[src/rtl/ceas_pkg.sv]
// Shared types and limits for the clock/alarm core.
package ceas_pkg;

  typedef enum logic [1:0] {IDLE, RING, SNOOZE} state_t;

  localparam int MAX_ORE = 23;
  localparam int MAX_MIN = 59;
  localparam int MAX_SEC = 59;
  localparam int W_ORE   = 5;
  localparam int W_MIN   = 6;

  // 24h hour to 12h dial value: 0 -> 12, 13..23 -> 1..11.
  function automatic logic [3:0] to_ore12(input logic [W_ORE-1:0] h);
    if (h == '0)
      return 4'd12;
    else if (h > 5'd12)
      return 4'(h - 5'd12);
    else
      return h[3:0];
  endfunction

endpackage

[src/rtl/divizor_1hz.sv]
// Prescaler producing a one-cycle tick every TICK_DIV clocks; clr restarts the second.
module divizor_1hz #(
  parameter int TICK_DIV = 50000000
) (
  input  logic clock,
  input  logic reset,
  input  logic clr,
  output logic tick
);

  localparam int W = (TICK_DIV > 1) ? $clog2(TICK_DIV) : 1;
  localparam logic [W-1:0] LAST = W'(TICK_DIV - 1);

  logic [W-1:0] r_cnt;

  // NOTE: sequential state uses non-blocking assignments so every register samples pre-edge values.
  always_ff @(posedge clock) begin
    if (reset || clr)
      r_cnt <= '0;
    else if (r_cnt == LAST)
      r_cnt <= '0;
    else
      r_cnt <= r_cnt + W'(1);
  end

  assign tick = (r_cnt == LAST);

endmodule

[src/rtl/ceas_alarma_core.sv]
// Running hh:mm:ss clock, alarm registers and ring/snooze FSM.
// Optional 12-hour outputs (ore12, pm) built when CEAS_FORMAT12_EN is defined.
module ceas_alarma_core
  import ceas_pkg::*;
#(
  parameter int TICK_DIV   = 50000000,
  parameter int RING_SEC   = 60,
  parameter int SNOOZE_MIN = 5
) (
  input  logic             clock,
  input  logic             reset,
  input  logic             load_timp,
  input  logic             load_alarma,
  input  logic [W_ORE-1:0] ore_in,
  input  logic [W_MIN-1:0] minute_in,
  input  logic             alarm_en,
  input  logic             btn_snooze,
  input  logic             btn_off,
  output logic [W_ORE-1:0] ore,
  output logic [W_MIN-1:0] minute,
  output logic [W_MIN-1:0] secunde,
  output logic [W_ORE-1:0] ora_alarma,
  output logic [W_MIN-1:0] minut_alarma,
  output logic             suna,
  output logic             amanat,
  output logic             tick_1hz
`ifdef CEAS_FORMAT12_EN
  ,
  output logic [3:0]       ore12,
  output logic             pm
`endif
);

  localparam int SNOOZE_TICKS = SNOOZE_MIN * 60;
  localparam int W_RING = $clog2(RING_SEC + 1);
  localparam int W_SNZ  = $clog2(SNOOZE_TICKS + 1);
  localparam logic [W_RING-1:0] RING_LAST = W_RING'(RING_SEC - 1);
  localparam logic [W_SNZ-1:0]  SNZ_LOAD  = W_SNZ'(SNOOZE_TICKS);

  logic             w_tick, w_tick_eff, w_load_t, w_load_a, w_match;
  logic             w_snooze_edge, w_off_edge;
  logic [W_ORE-1:0] w_ore_n;
  logic [W_MIN-1:0] w_min_n, w_sec_n;

  state_t              r_state;
  logic [W_RING-1:0]   r_ring_cnt;
  logic [W_SNZ-1:0]    r_snooze_cnt;
  logic                r_tick_d, r_snooze_q, r_off_q;

  // Out-of-range values make the whole load a no-op, prescaler included.
  assign w_load_t = load_timp && (ore_in <= W_ORE'(MAX_ORE)) && (minute_in <= W_MIN'(MAX_MIN));
  assign w_load_a = load_alarma && (ore_in <= W_ORE'(MAX_ORE)) && (minute_in <= W_MIN'(MAX_MIN));

  divizor_1hz #(.TICK_DIV(TICK_DIV)) u_div (
    .clock (clock),
    .reset (reset),
    .clr   (w_load_t),
    .tick  (w_tick)
  );

  assign tick_1hz   = w_tick;
  assign w_tick_eff = w_tick && !w_load_t;

  // NOTE: every always_comb output gets a default first so no latch is inferred.
  always_comb begin
    w_ore_n = ore;
    w_min_n = minute;
    w_sec_n = secunde;
    if (w_load_t) begin
      w_ore_n = ore_in;
      w_min_n = minute_in;
      w_sec_n = '0;
    end else if (w_tick) begin
      if (secunde == W_MIN'(MAX_SEC)) begin
        w_sec_n = '0;
        if (minute == W_MIN'(MAX_MIN)) begin
          w_min_n = '0;
          w_ore_n = (ore == W_ORE'(MAX_ORE)) ? '0 : ore + W_ORE'(1);
        end else begin
          w_min_n = minute + W_MIN'(1);
        end
      end else begin
        w_sec_n = secunde + W_MIN'(1);
      end
    end
  end

  always_ff @(posedge clock) begin
    if (reset) begin
      ore      <= '0;
      minute   <= '0;
      secunde  <= '0;
      r_tick_d <= 1'b0;
`ifdef CEAS_FORMAT12_EN
      ore12    <= 4'd12;
      pm       <= 1'b0;
`endif
    end else begin
      ore      <= w_ore_n;
      minute   <= w_min_n;
      secunde  <= w_sec_n;
      r_tick_d <= w_tick_eff;
`ifdef CEAS_FORMAT12_EN
      ore12    <= to_ore12(w_ore_n);
      pm       <= (w_ore_n >= W_ORE'(12));
`else
      // 12-hour view not built.
`endif
    end
  end

  always_ff @(posedge clock) begin
    if (reset) begin
      ora_alarma   <= '0;
      minut_alarma <= '0;
    end else if (w_load_a) begin
      ora_alarma   <= ore_in;
      minut_alarma <= minute_in;
    end
  end

  assign w_match = r_tick_d && alarm_en && (secunde == '0) &&
                   (ore == ora_alarma) && (minute == minut_alarma);
  assign w_snooze_edge = btn_snooze && !r_snooze_q;
  assign w_off_edge    = btn_off && !r_off_q;

  always_ff @(posedge clock) begin
    if (reset) begin
      r_state      <= IDLE;
      r_ring_cnt   <= '0;
      r_snooze_cnt <= '0;
      r_snooze_q   <= 1'b0;
      r_off_q      <= 1'b0;
      suna         <= 1'b0;
      amanat       <= 1'b0;
    end else begin
      r_snooze_q <= btn_snooze;
      r_off_q    <= btn_off;
      if (load_alarma || !alarm_en) begin
        r_state <= IDLE;
        suna    <= 1'b0;
        amanat  <= 1'b0;
      end else begin
        case (r_state)
          IDLE: if (w_match) begin
            r_state    <= RING;
            r_ring_cnt <= '0;
            suna       <= 1'b1;
          end
          RING: if (w_off_edge) begin
            r_state <= IDLE;
            suna    <= 1'b0;
          end else if (w_snooze_edge) begin
            r_state      <= SNOOZE;
            r_snooze_cnt <= SNZ_LOAD;
            suna         <= 1'b0;
            amanat       <= 1'b1;
          end else if (w_tick_eff) begin
            if (r_ring_cnt == RING_LAST) begin
              r_state <= IDLE;
              suna    <= 1'b0;
            end else begin
              r_ring_cnt <= r_ring_cnt + W_RING'(1);
            end
          end
          SNOOZE: if (w_off_edge) begin
            r_state <= IDLE;
            amanat  <= 1'b0;
          end else if (w_tick_eff) begin
            if (r_snooze_cnt == W_SNZ'(1)) begin
              r_state    <= RING;
              r_ring_cnt <= '0;
              suna       <= 1'b1;
              amanat     <= 1'b0;
            end else begin
              r_snooze_cnt <= r_snooze_cnt - W_SNZ'(1);
            end
          end
          default: begin
            r_state <= IDLE;
            suna    <= 1'b0;
            amanat  <= 1'b0;
          end
        endcase
      end
    end
  end

endmodule

[config.mk]
export PLATFORM = ihp-sg13g2
export DESIGN_NAME = ceas_alarma_core
export DESIGN_NICKNAME = d
export VERILOG_FILES = /design/src/rtl/ceas_pkg.sv /design/src/rtl/divizor_1hz.sv /design/src/rtl/ceas_alarma_core.sv
export SDC_FILE = /design/constraint.sdc
export NUM_CORES = 1
export LEC_CHECK = 0
export ABC_AREA = 1
export CAP_MARGIN = 20
export CORE_MARGIN = 35
export CORE_UTILIZATION = 60
export DETAILED_ROUTE_END_ITERATION = 8
export DONT_BUFFER_PORTS = 1
export HOLD_SLACK_MARGIN = 0.08
export PLACE_DENSITY = 0.89
export SYNTH_ARGS = -nofsm -noshare
export SYNTH_HDL_FRONTEND = slang
export SYNTH_SLANG_ARGS = --single-unit
[constraint.sdc]
create_clock -name clock -period 4 [get_ports clock]
set_input_delay 0.2 -clock clock [delete_from_list [all_inputs] [get_ports clock]]
set_output_delay 0.2 -clock clock [all_outputs]
set_load 0.03 [all_outputs]
[ihp-sg13g2_excerpts/config.mk]
# Excerpt of ihp-sg13g2/config.mk
# A value set with ?= is a default, which the design's own settings replace.
export DONT_USE_CELLS += \
sg13g2_lgcp_1 \
sg13g2_sighold \
sg13g2_slgcp_1 \
sg13g2_dfrbp_2
export IO_PLACER_V ?= Metal2
export IO_PLACER_H ?= Metal3
export MIN_ROUTING_LAYER    ?= Metal2
export MAX_ROUTING_LAYER    ?= Metal5
[ihp-sg13g2_excerpts/tech.lef]
# Excerpt of ihp-sg13g2/lef/sg13g2_tech.lef
LAYER Metal2
  TYPE ROUTING ;
  DIRECTION VERTICAL ;
  PITCH 0.48 ;
  WIDTH 0.20 ;
END Metal2
LAYER Metal3
  TYPE ROUTING ;
  DIRECTION HORIZONTAL ;
  PITCH 0.42 ;
  WIDTH 0.20 ;
END Metal3
LAYER Metal4
  TYPE ROUTING ;
  DIRECTION VERTICAL ;
  PITCH 0.48 ;
  WIDTH 0.20 ;
END Metal4
LAYER Metal5
  TYPE ROUTING ;
  DIRECTION HORIZONTAL ;
  PITCH 0.42 ;
  WIDTH 0.20 ;
END Metal5
# Excerpt of ihp-sg13g2/lef/sg13g2_stdcell.lef
SITE CoreSite
  CLASS CORE ;
  SIZE 0.48 BY 3.78 ;
END CoreSite
[ihp-sg13g2_excerpts/setRC.tcl]
# Excerpt of ihp-sg13g2/setRC.tcl
# kohm/um and pF/um, for estimates until the routed wires are extracted.
set_layer_rc -layer Metal2 -resistance 2.53519E-03 -capacitance 1.69121E-04
set_layer_rc -layer Metal3 -resistance 1.54329E-03 -capacitance 1.82832E-04
set_layer_rc -layer Metal4 -resistance 6.31424E-04 -capacitance 1.66454E-04
set_layer_rc -layer Metal5 -resistance 6.84051E-04 -capacitance 8.57431E-05
set_wire_rc -signal -resistance 2.07259E-03 -capacitance 1.73072E-04
set_wire_rc -clock -resistance 2.48603E-03 -capacitance 1.44812E-04
[ihp-sg13g2_excerpts/cells.lib]
/* An excerpt, not the whole library; the values are those that the flow read. It holds, for a
   selection of cell families, the type with the most instances after synthesis. It also covers part
   of the worst setup path after synthesis. Delay tables are given for some arcs of that path, cut
   to the rows and columns near its slews and loads. Of an arc's conditions, only those that set its
   delay on the path are kept. Everything else is left out. */
/* ihp-sg13g2/lib/sg13g2_stdcell_typ_1p20V_25C.lib */
library (sg13g2_stdcell_typ_1p20V_25C) {
  delay_model : table_lookup;
  capacitive_load_unit (1,pf);
  leakage_power_unit : "1pW";
  time_unit : "1ns";
  voltage_unit : "1V";
  nom_temperature : 25;
  nom_voltage : 1.2;
  operating_conditions (sg13g2_stdcell_typ_1p20V_25C) {
    process : 1;
    temperature : 25;
    voltage : 1.2;
  }
  lu_table_template (TIMING_DELAY_7x7ds1) {
    variable_1 : input_net_transition;
    variable_2 : total_output_net_capacitance;
  }
  cell (sg13g2_a21oi_1) {
    area : 9.072;
    pin (Y) {
      direction : "output";
      function : "!((A1*A2)+B1)";
      timing () {
        related_pin : "A1";
        timing_sense : negative_unate;
        timing_type : combinational;
        cell_rise (TIMING_DELAY_7x7ds1) {
          index_1 ("0.0186, 0.0966");
          index_2 ("0.001, 0.0234, 0.039");
          values ( \
            "0.0469102, 0.178703, 0.268736", \
            "0.0726478, 0.211162, 0.301619" \
          );
        }
      }
    }
    pin (A1) {
      direction : "input";
      capacitance : 0.00301392;
    }
    pin (A2) {
      direction : "input";
      capacitance : 0.00304949;
    }
    pin (B1) {
      direction : "input";
      capacitance : 0.00287829;
    }
  }
  cell (sg13g2_buf_8) {
    area : 23.5872;
    pin (X) {
      direction : "output";
      function : "A";
      timing () {
        related_pin : "A";
        timing_sense : positive_unate;
        timing_type : combinational;
        cell_rise (TIMING_DELAY_7x7ds1) {
          index_1 ("0.0186, 0.0966");
          index_2 ("0.001, 0.1872, 0.312");
          values ( \
            "0.0558704, 0.128711, 0.172578", \
            "0.0936785, 0.167695, 0.211413" \
          );
        }
      }
    }
    pin (A) {
      direction : "input";
      capacitance : 0.00856578;
    }
  }
  cell (sg13g2_dfrbpq_1) {
    area : 48.9888;
    cell_leakage_power : 510.516;
    pin (Q) {
      direction : "output";
      function : "IQ";
      timing () {
        related_pin : "CLK";
        timing_sense : non_unate;
        timing_type : rising_edge;
        cell_rise (TIMING_DELAY_7x7ds1) {
          index_1 ("0.0186, 0.0966, 0.174");
          index_2 ("0.001, 0.0234");
          values ( \
            "0.156312, 0.221556", \
            "0.193883, 0.259702", \
            "0.219552, 0.28525" \
          );
        }
      }
    }
    pin (CLK) {
      direction : "input";
      capacitance : 0.00276968;
    }
    pin (D) {
      direction : "input";
      capacitance : 0.00141962;
    }
    pin (RESET_B) {
      direction : "input";
      capacitance : 0.00508666;
    }
    ff (IQ,IQN) {
      clear : "RESET_B'";
      clocked_on : "CLK";
      next_state : "D";
    }
  }
  cell (sg13g2_inv_1) {
    area : 5.4432;
    cell_leakage_power : 63.0032;
    pin (Y) {
      direction : "output";
      function : "!(A)";
    }
    pin (A) {
      direction : "input";
      capacitance : 0.00286745;
    }
  }
  cell (sg13g2_inv_2) {
    area : 7.2576;
    pin (Y) {
      direction : "output";
      function : "!(A)";
      timing () {
        related_pin : "A";
        timing_sense : negative_unate;
        timing_type : combinational;
        cell_fall (TIMING_DELAY_7x7ds1) {
          index_1 ("0.0186, 0.0966");
          index_2 ("0.001, 0.0468");
          values ( \
            "0.0173028, 0.0716669", \
            "0.0342181, 0.117249" \
          );
        }
      }
    }
    pin (A) {
      direction : "input";
      capacitance : 0.00567488;
    }
  }
  cell (sg13g2_nand2_1) {
    area : 7.2576;
    cell_leakage_power : 81.2456;
    pin (Y) {
      direction : "output";
      function : "!(A*B)";
      timing () {
        related_pin : "A";
        timing_sense : negative_unate;
        timing_type : combinational;
        cell_fall (TIMING_DELAY_7x7ds1) {
          index_1 ("0.0186, 0.0966, 0.174, 0.3294");
          index_2 ("0.001, 0.0234");
          values ( \
            "0.0301493, 0.124142", \
            "0.0529312, 0.165599", \
            "0.0657727, 0.201198", \
            "0.083334, 0.257155" \
          );
        }
      }
    }
    pin (A) {
      direction : "input";
      capacitance : 0.00288593;
    }
    pin (B) {
      direction : "input";
      capacitance : 0.00297812;
    }
  }
  cell (sg13g2_nor2_1) {
    area : 7.2576;
    cell_leakage_power : 82.9235;
    pin (Y) {
      direction : "output";
      function : "!(A+B)";
    }
    pin (A) {
      direction : "input";
      capacitance : 0.00304068;
    }
    pin (B) {
      direction : "input";
      capacitance : 0.00291906;
    }
  }
  cell (sg13g2_nor2b_2) {
    area : 12.7008;
    pin (Y) {
      direction : "output";
      function : "!(A+!B_N)";
      timing () {
        related_pin : "A";
        timing_sense : negative_unate;
        timing_type : combinational;
        cell_rise (TIMING_DELAY_7x7ds1) {
          index_1 ("0.0186, 0.0966");
          index_2 ("0.001, 0.0468");
          values ( \
            "0.0307219, 0.166918", \
            "0.0513053, 0.202243" \
          );
        }
      }
    }
    pin (A) {
      direction : "input";
      capacitance : 0.00567165;
    }
    pin (B_N) {
      direction : "input";
      capacitance : 0.00268047;
    }
  }
  cell (sg13g2_xnor2_1) {
    area : 14.5152;
    pin (Y) {
      direction : "output";
      function : "!(A^B)";
      timing () {
        related_pin : "B";
        timing_sense : positive_unate;
        timing_type : combinational;
        when : "A";
        cell_fall (TIMING_DELAY_7x7ds1) {
          index_1 ("0.0186, 0.0966");
          index_2 ("0.001, 0.0234");
          values ( \
            "0.0719399, 0.16319", \
            "0.103958, 0.197621" \
          );
        }
      }
    }
    pin (A) {
      direction : "input";
      capacitance : 0.00562179;
    }
    pin (B) {
      direction : "input";
      capacitance : 0.00508831;
    }
  }
}
# Use of the excerpt's cells after synthesis
# synth_cells_by_type
lib_cell,n,total_area_um2
inv_1,78,424.6
dfrbpq_1,76,3723.1
nor2_1,62,450.0
nand2_1,58,420.9
a21oi_1,56,508.0
xnor2_1,4,58.1
nor2b_2,4,50.8
inv_2,2,14.5
buf_8,1,23.6
other types (22),167,1640.0
all cells,508,7313.6

# Worst setup path after synthesis, arc by arc
# Ideal clock, no wire load.
# synth_launch
path_kind,register to register
launch_clk_at_ns,0.0000
# synth_arcs
lib_cell,arc,edges,input_transition_ns,output_load_pF,cell_delay_ns,t_out_ns
dfrbpq_1,CLK -> Q,rise -> rise,0.0000,0.0117,0.1785,0.1785
nand2_2,A -> Y,rise -> fall,0.0583,0.0111,0.0628,0.2413
nor3_2,C -> Y,fall -> rise,0.0514,0.0118,0.1055,0.3468
nand2_1,A -> Y,rise -> fall,0.1132,0.0083,0.0941,0.4409
nor2b_2,A -> Y,fall -> rise,0.0740,0.0146,0.0890,0.5299
nand2_2,A -> Y,rise -> fall,0.0858,0.0111,0.0719,0.6018
nor2_2,B -> Y,fall -> rise,0.0561,0.0058,0.0569,0.6587
inv_2,A -> Y,rise -> fall,0.0485,0.0141,0.0426,0.7012
nor2_2,B -> Y,fall -> rise,0.0324,0.0477,0.1765,0.8778
nand2_1,A -> Y,rise -> fall,0.2170,0.0058,0.1022,0.9800
nand2_1,A -> Y,fall -> rise,0.0783,0.0058,0.0562,1.0362
nand3_1,A -> Y,rise -> fall,0.0454,0.0055,0.0808,1.1171
a21oi_2,B1 -> Y,fall -> rise,0.0866,0.0087,0.0872,1.2043
buf_8,A -> X,rise -> rise,0.0720,0.0385,0.0966,1.3008
nand2_1,A -> Y,rise -> fall,0.0347,0.0081,0.0657,1.3666
xnor2_1,B -> Y,fall -> fall,0.0620,0.0030,0.0982,1.4648
a21oi_1,A1 -> Y,fall -> rise,0.0412,0.0014,0.0568,1.5216
# synth_path_end
arrival_time_ns,1.5216
required_time_ns,3.8738
path_slack_ns,2.3522

==> results.toml <==
[timing]
skew_ns = 0.00712
finalWorstSetupSlack_ns = 1.90
slew_headroom_pct = 88.6
period_share_pct = 52.5
setup_tns_ns = 0
drv_fanout = 1
max_freq_ghz = 0.476
finalSetupViolCount = 0
max_slew.worst_pin.slew_ns = 0.287
fin_crit_ns = 2.10
hold_viol_final = 0
drv_slew = 0
rsz0062_at_grt = "false"

[clocking]
clockRootBuffer = "buf_4"
htree_levels = 4
cts_setup_buffers = 0
clkLatencyLatePin_ns = 0.34
cts.sinks = 76
cts.clk_slew.worst_paths_ns = 0.03
cts_tree = "built"
cts_buffers = 17
clock_path_buffers = 2

[placement]
io_buffers = 0
dp_hpwl_um = 11300
post-place-ws_ns = 1.93
place.gp.congestion = 0.536

[grt]
grt_pass1_vias = 3621
grt_antenna_before_repair = 0
grt_overflow = 0
track_usage_pct = 6.07
grt_pass1_wl_um = 23200
grt_max_degree = 19

[synthesis]
synthCells = 508
synth_area_um2 = 7310
synth_largest_area_cell = "dfrbpq_1"
synth_area_per_cell_um2 = 14.4
synth_top_area_share_pct = 50.9
synthTopCellsByArea = "dfrbpq_1 (51%), a21oi_1 (6.9%), nor2_1 (6.2%), inv_1 (5.8%), nand2_1 (5.8%)"
seq_area_frac_synth_pct = 50.9
synth_commonest_cells = "inv_1 (78), dfrbpq_1 (76), nor2_1 (62)"
dominantRegCellSynth = "dfrbpq_1"
synth_cell_types = 31
synth_most_common_cell = "inv_1"
yosys_register_bits = 76
synth_warnings = 1

[floorplanning]
taps = 0
core_area_um2 = 11600
die_w_um = 180
io_pins = 49
start_util_pct = 62.9
die_area_um2 = 32500
die_h_um = 180
rows = 28

[run]
cap_violations = 0

[run_status]
outcome = "complete, but fails checks"
violations = "max-fanout violations"

[drt]
vias = 3670
dr.pass1.iters = 5
avgRoutedWirePerCell_um = 23.3
post_drt_via_cell_ratio = 5.91
routed_wl_um = 14500
drt_iter0_markers = 260
drc = 0
ant_nets = 0

[power_and_ir_drop]
pwr-share-seq_pct = 65.1
power_frac_clock_pct = 30.2
combPwrFrac_pct = 4.6
power_leakage_nw = 239
internal_power_mw = 1.38
p_per_area_nw_per_um2 = 194
switching_share_pct = 16.6
power.total_mw = 1.66
switchingPower_mw = 0.275
vdd_ir_drop_max_mv = 2.88

[layout]
area_growth_pct = 16.7
num-nets-final = 637
fin_util_pct = 73.3
n_fill_cell = 523
layout-drive-gt1-share_pct = 6.28
diodes = 0

[setup_path]
end_kind = "flip-flop"
worst-path-max-fanout = 7
cp.required_ns = 4.21
arrival_ns = 2.31
start_kind = "flip-flop"
critPathLaunch = "u_div.r_cnt[0]"
r2r-start = "u_div.r_cnt[0]"
setup.worst_path.class = "reg -> reg"

[min_path]
hp-class = "in -> reg"
holdCritStartpoint = "reset"
sequential cells by signal, summed over array words and instances (netlist names), 5 cells and up:
register	flops
minut_alarma	6
minute	6
ora_alarma	5
ore	5
r_ring_cnt	6
r_snooze_cnt	9
secunde	6
u_div.r_cnt	26
final timing paths:
kind                            cells past startpoint         endpoint  slack [ns]
worst min-delay path                                3  minut_alarma[4]        0.11
worst min register to register                      1   u_div.r_cnt[0]        0.28
worst max-delay path                               17  r_snooze_cnt[7]        1.90
worst max register to register                     17  r_snooze_cnt[7]        1.90
per-stage QoR:
step                      instances  hold WS (ns)  instance area, um^2
after floorplan                 583         0.258                 7860
after global placement          580         0.268                 7820
after detailed placement        580         0.269                 7820
after CTS                       618        0.0844                 8510
after global routing            621        0.0963                 8530
final                           621         0.106                 8530
power by group through the flow:
stage / sequential, mW / combinational, mW / clock, mW
floorplan: 1.08 / 0.0499 / 0
global placement: 1.09 / 0.0563 / 0
detailed placement: 1.09 / 0.0589 / 0
CTS: 1.08 / 0.0727 / 0.509
global route: 1.08 / 0.0864 / 0.539
finish: 1.08 / 0.0768 / 0.501
cell usage in the layout, fill, tap and decap left out, drive strengths merged, types with 4 or more instances in the layout:
cell type,synthesis,final
nor2,65,65
dlygate4sd3,0,17
nand2,65,65
nor2b,11,11
nor4,7,7
buf,13,30
a21oi,57,57
o21ai,38,38
xnor2,4,4
nor3,44,44
inv,81,85
nand3,15,15
a22oi,7,7
dfrbpq,76,76
tiehi,1,76
nand4,11,11
timing repair:
action	4_1_cts	5_1_grt
gates resized for setup	0	0
hold buffers	17	0
hold endpoints to repair	39	0
metal layers:
layer   share of wire, %  track usage [%]  routed length [um]  up-vias
Metal5              0.17                0                  24        -
Metal3                41             8.97                5950      144
Metal4               4.7           0.0923                 687        2
Metal2                54             16.0                7810     1639
Metal1                 -                -                   -     1885
cells by family after synthesis:
group | Yosys count | share of synthesized area (%)
and+or+nand+nor | 224 | 26.2
AOI/OAI and AO/OA | 106 | 13.6
buffers and inverters | 94 | 7.67
DFF | 76 | 50.9
xor gates and xnor gates | 6 | 1.19
muxes | 1 | 0.248
other | 1 | 0.0992
area by class of cell:
type / count / area [um^2] / share of cell area, %
flip-flops and latches: 76 / 3720 / 43.6
inverters: 81 / 450 / 5.27
multi-input cells: 337 / 3020 / 35.4
repair buffers: 30 / 372 / 4.36
clock buffers: 17 / 392 / 4.59
tie cells: 76 / 552 / 6.46
clock inverters: 4 / 21.8 / 0.255
critical path, cell delays in order, from the launching register on:
cell      delay [ns]
dfrbpq_1        0.20
nand2_2         0.07
nor3_2          0.13
nand2_1         0.13
nor2b_2         0.11
nand2_2         0.08
nor2_2          0.06
inv_2           0.05
nor2_2          0.23
nand2_1         0.15
nand2_1         0.07
nand3_1         0.09
a21oi_2         0.12
buf_1           0.18
inv_4           0.06
nor3_1          0.09
nor2_1          0.06
nor3_1          0.07
Power figures use the tool's default switching activity.
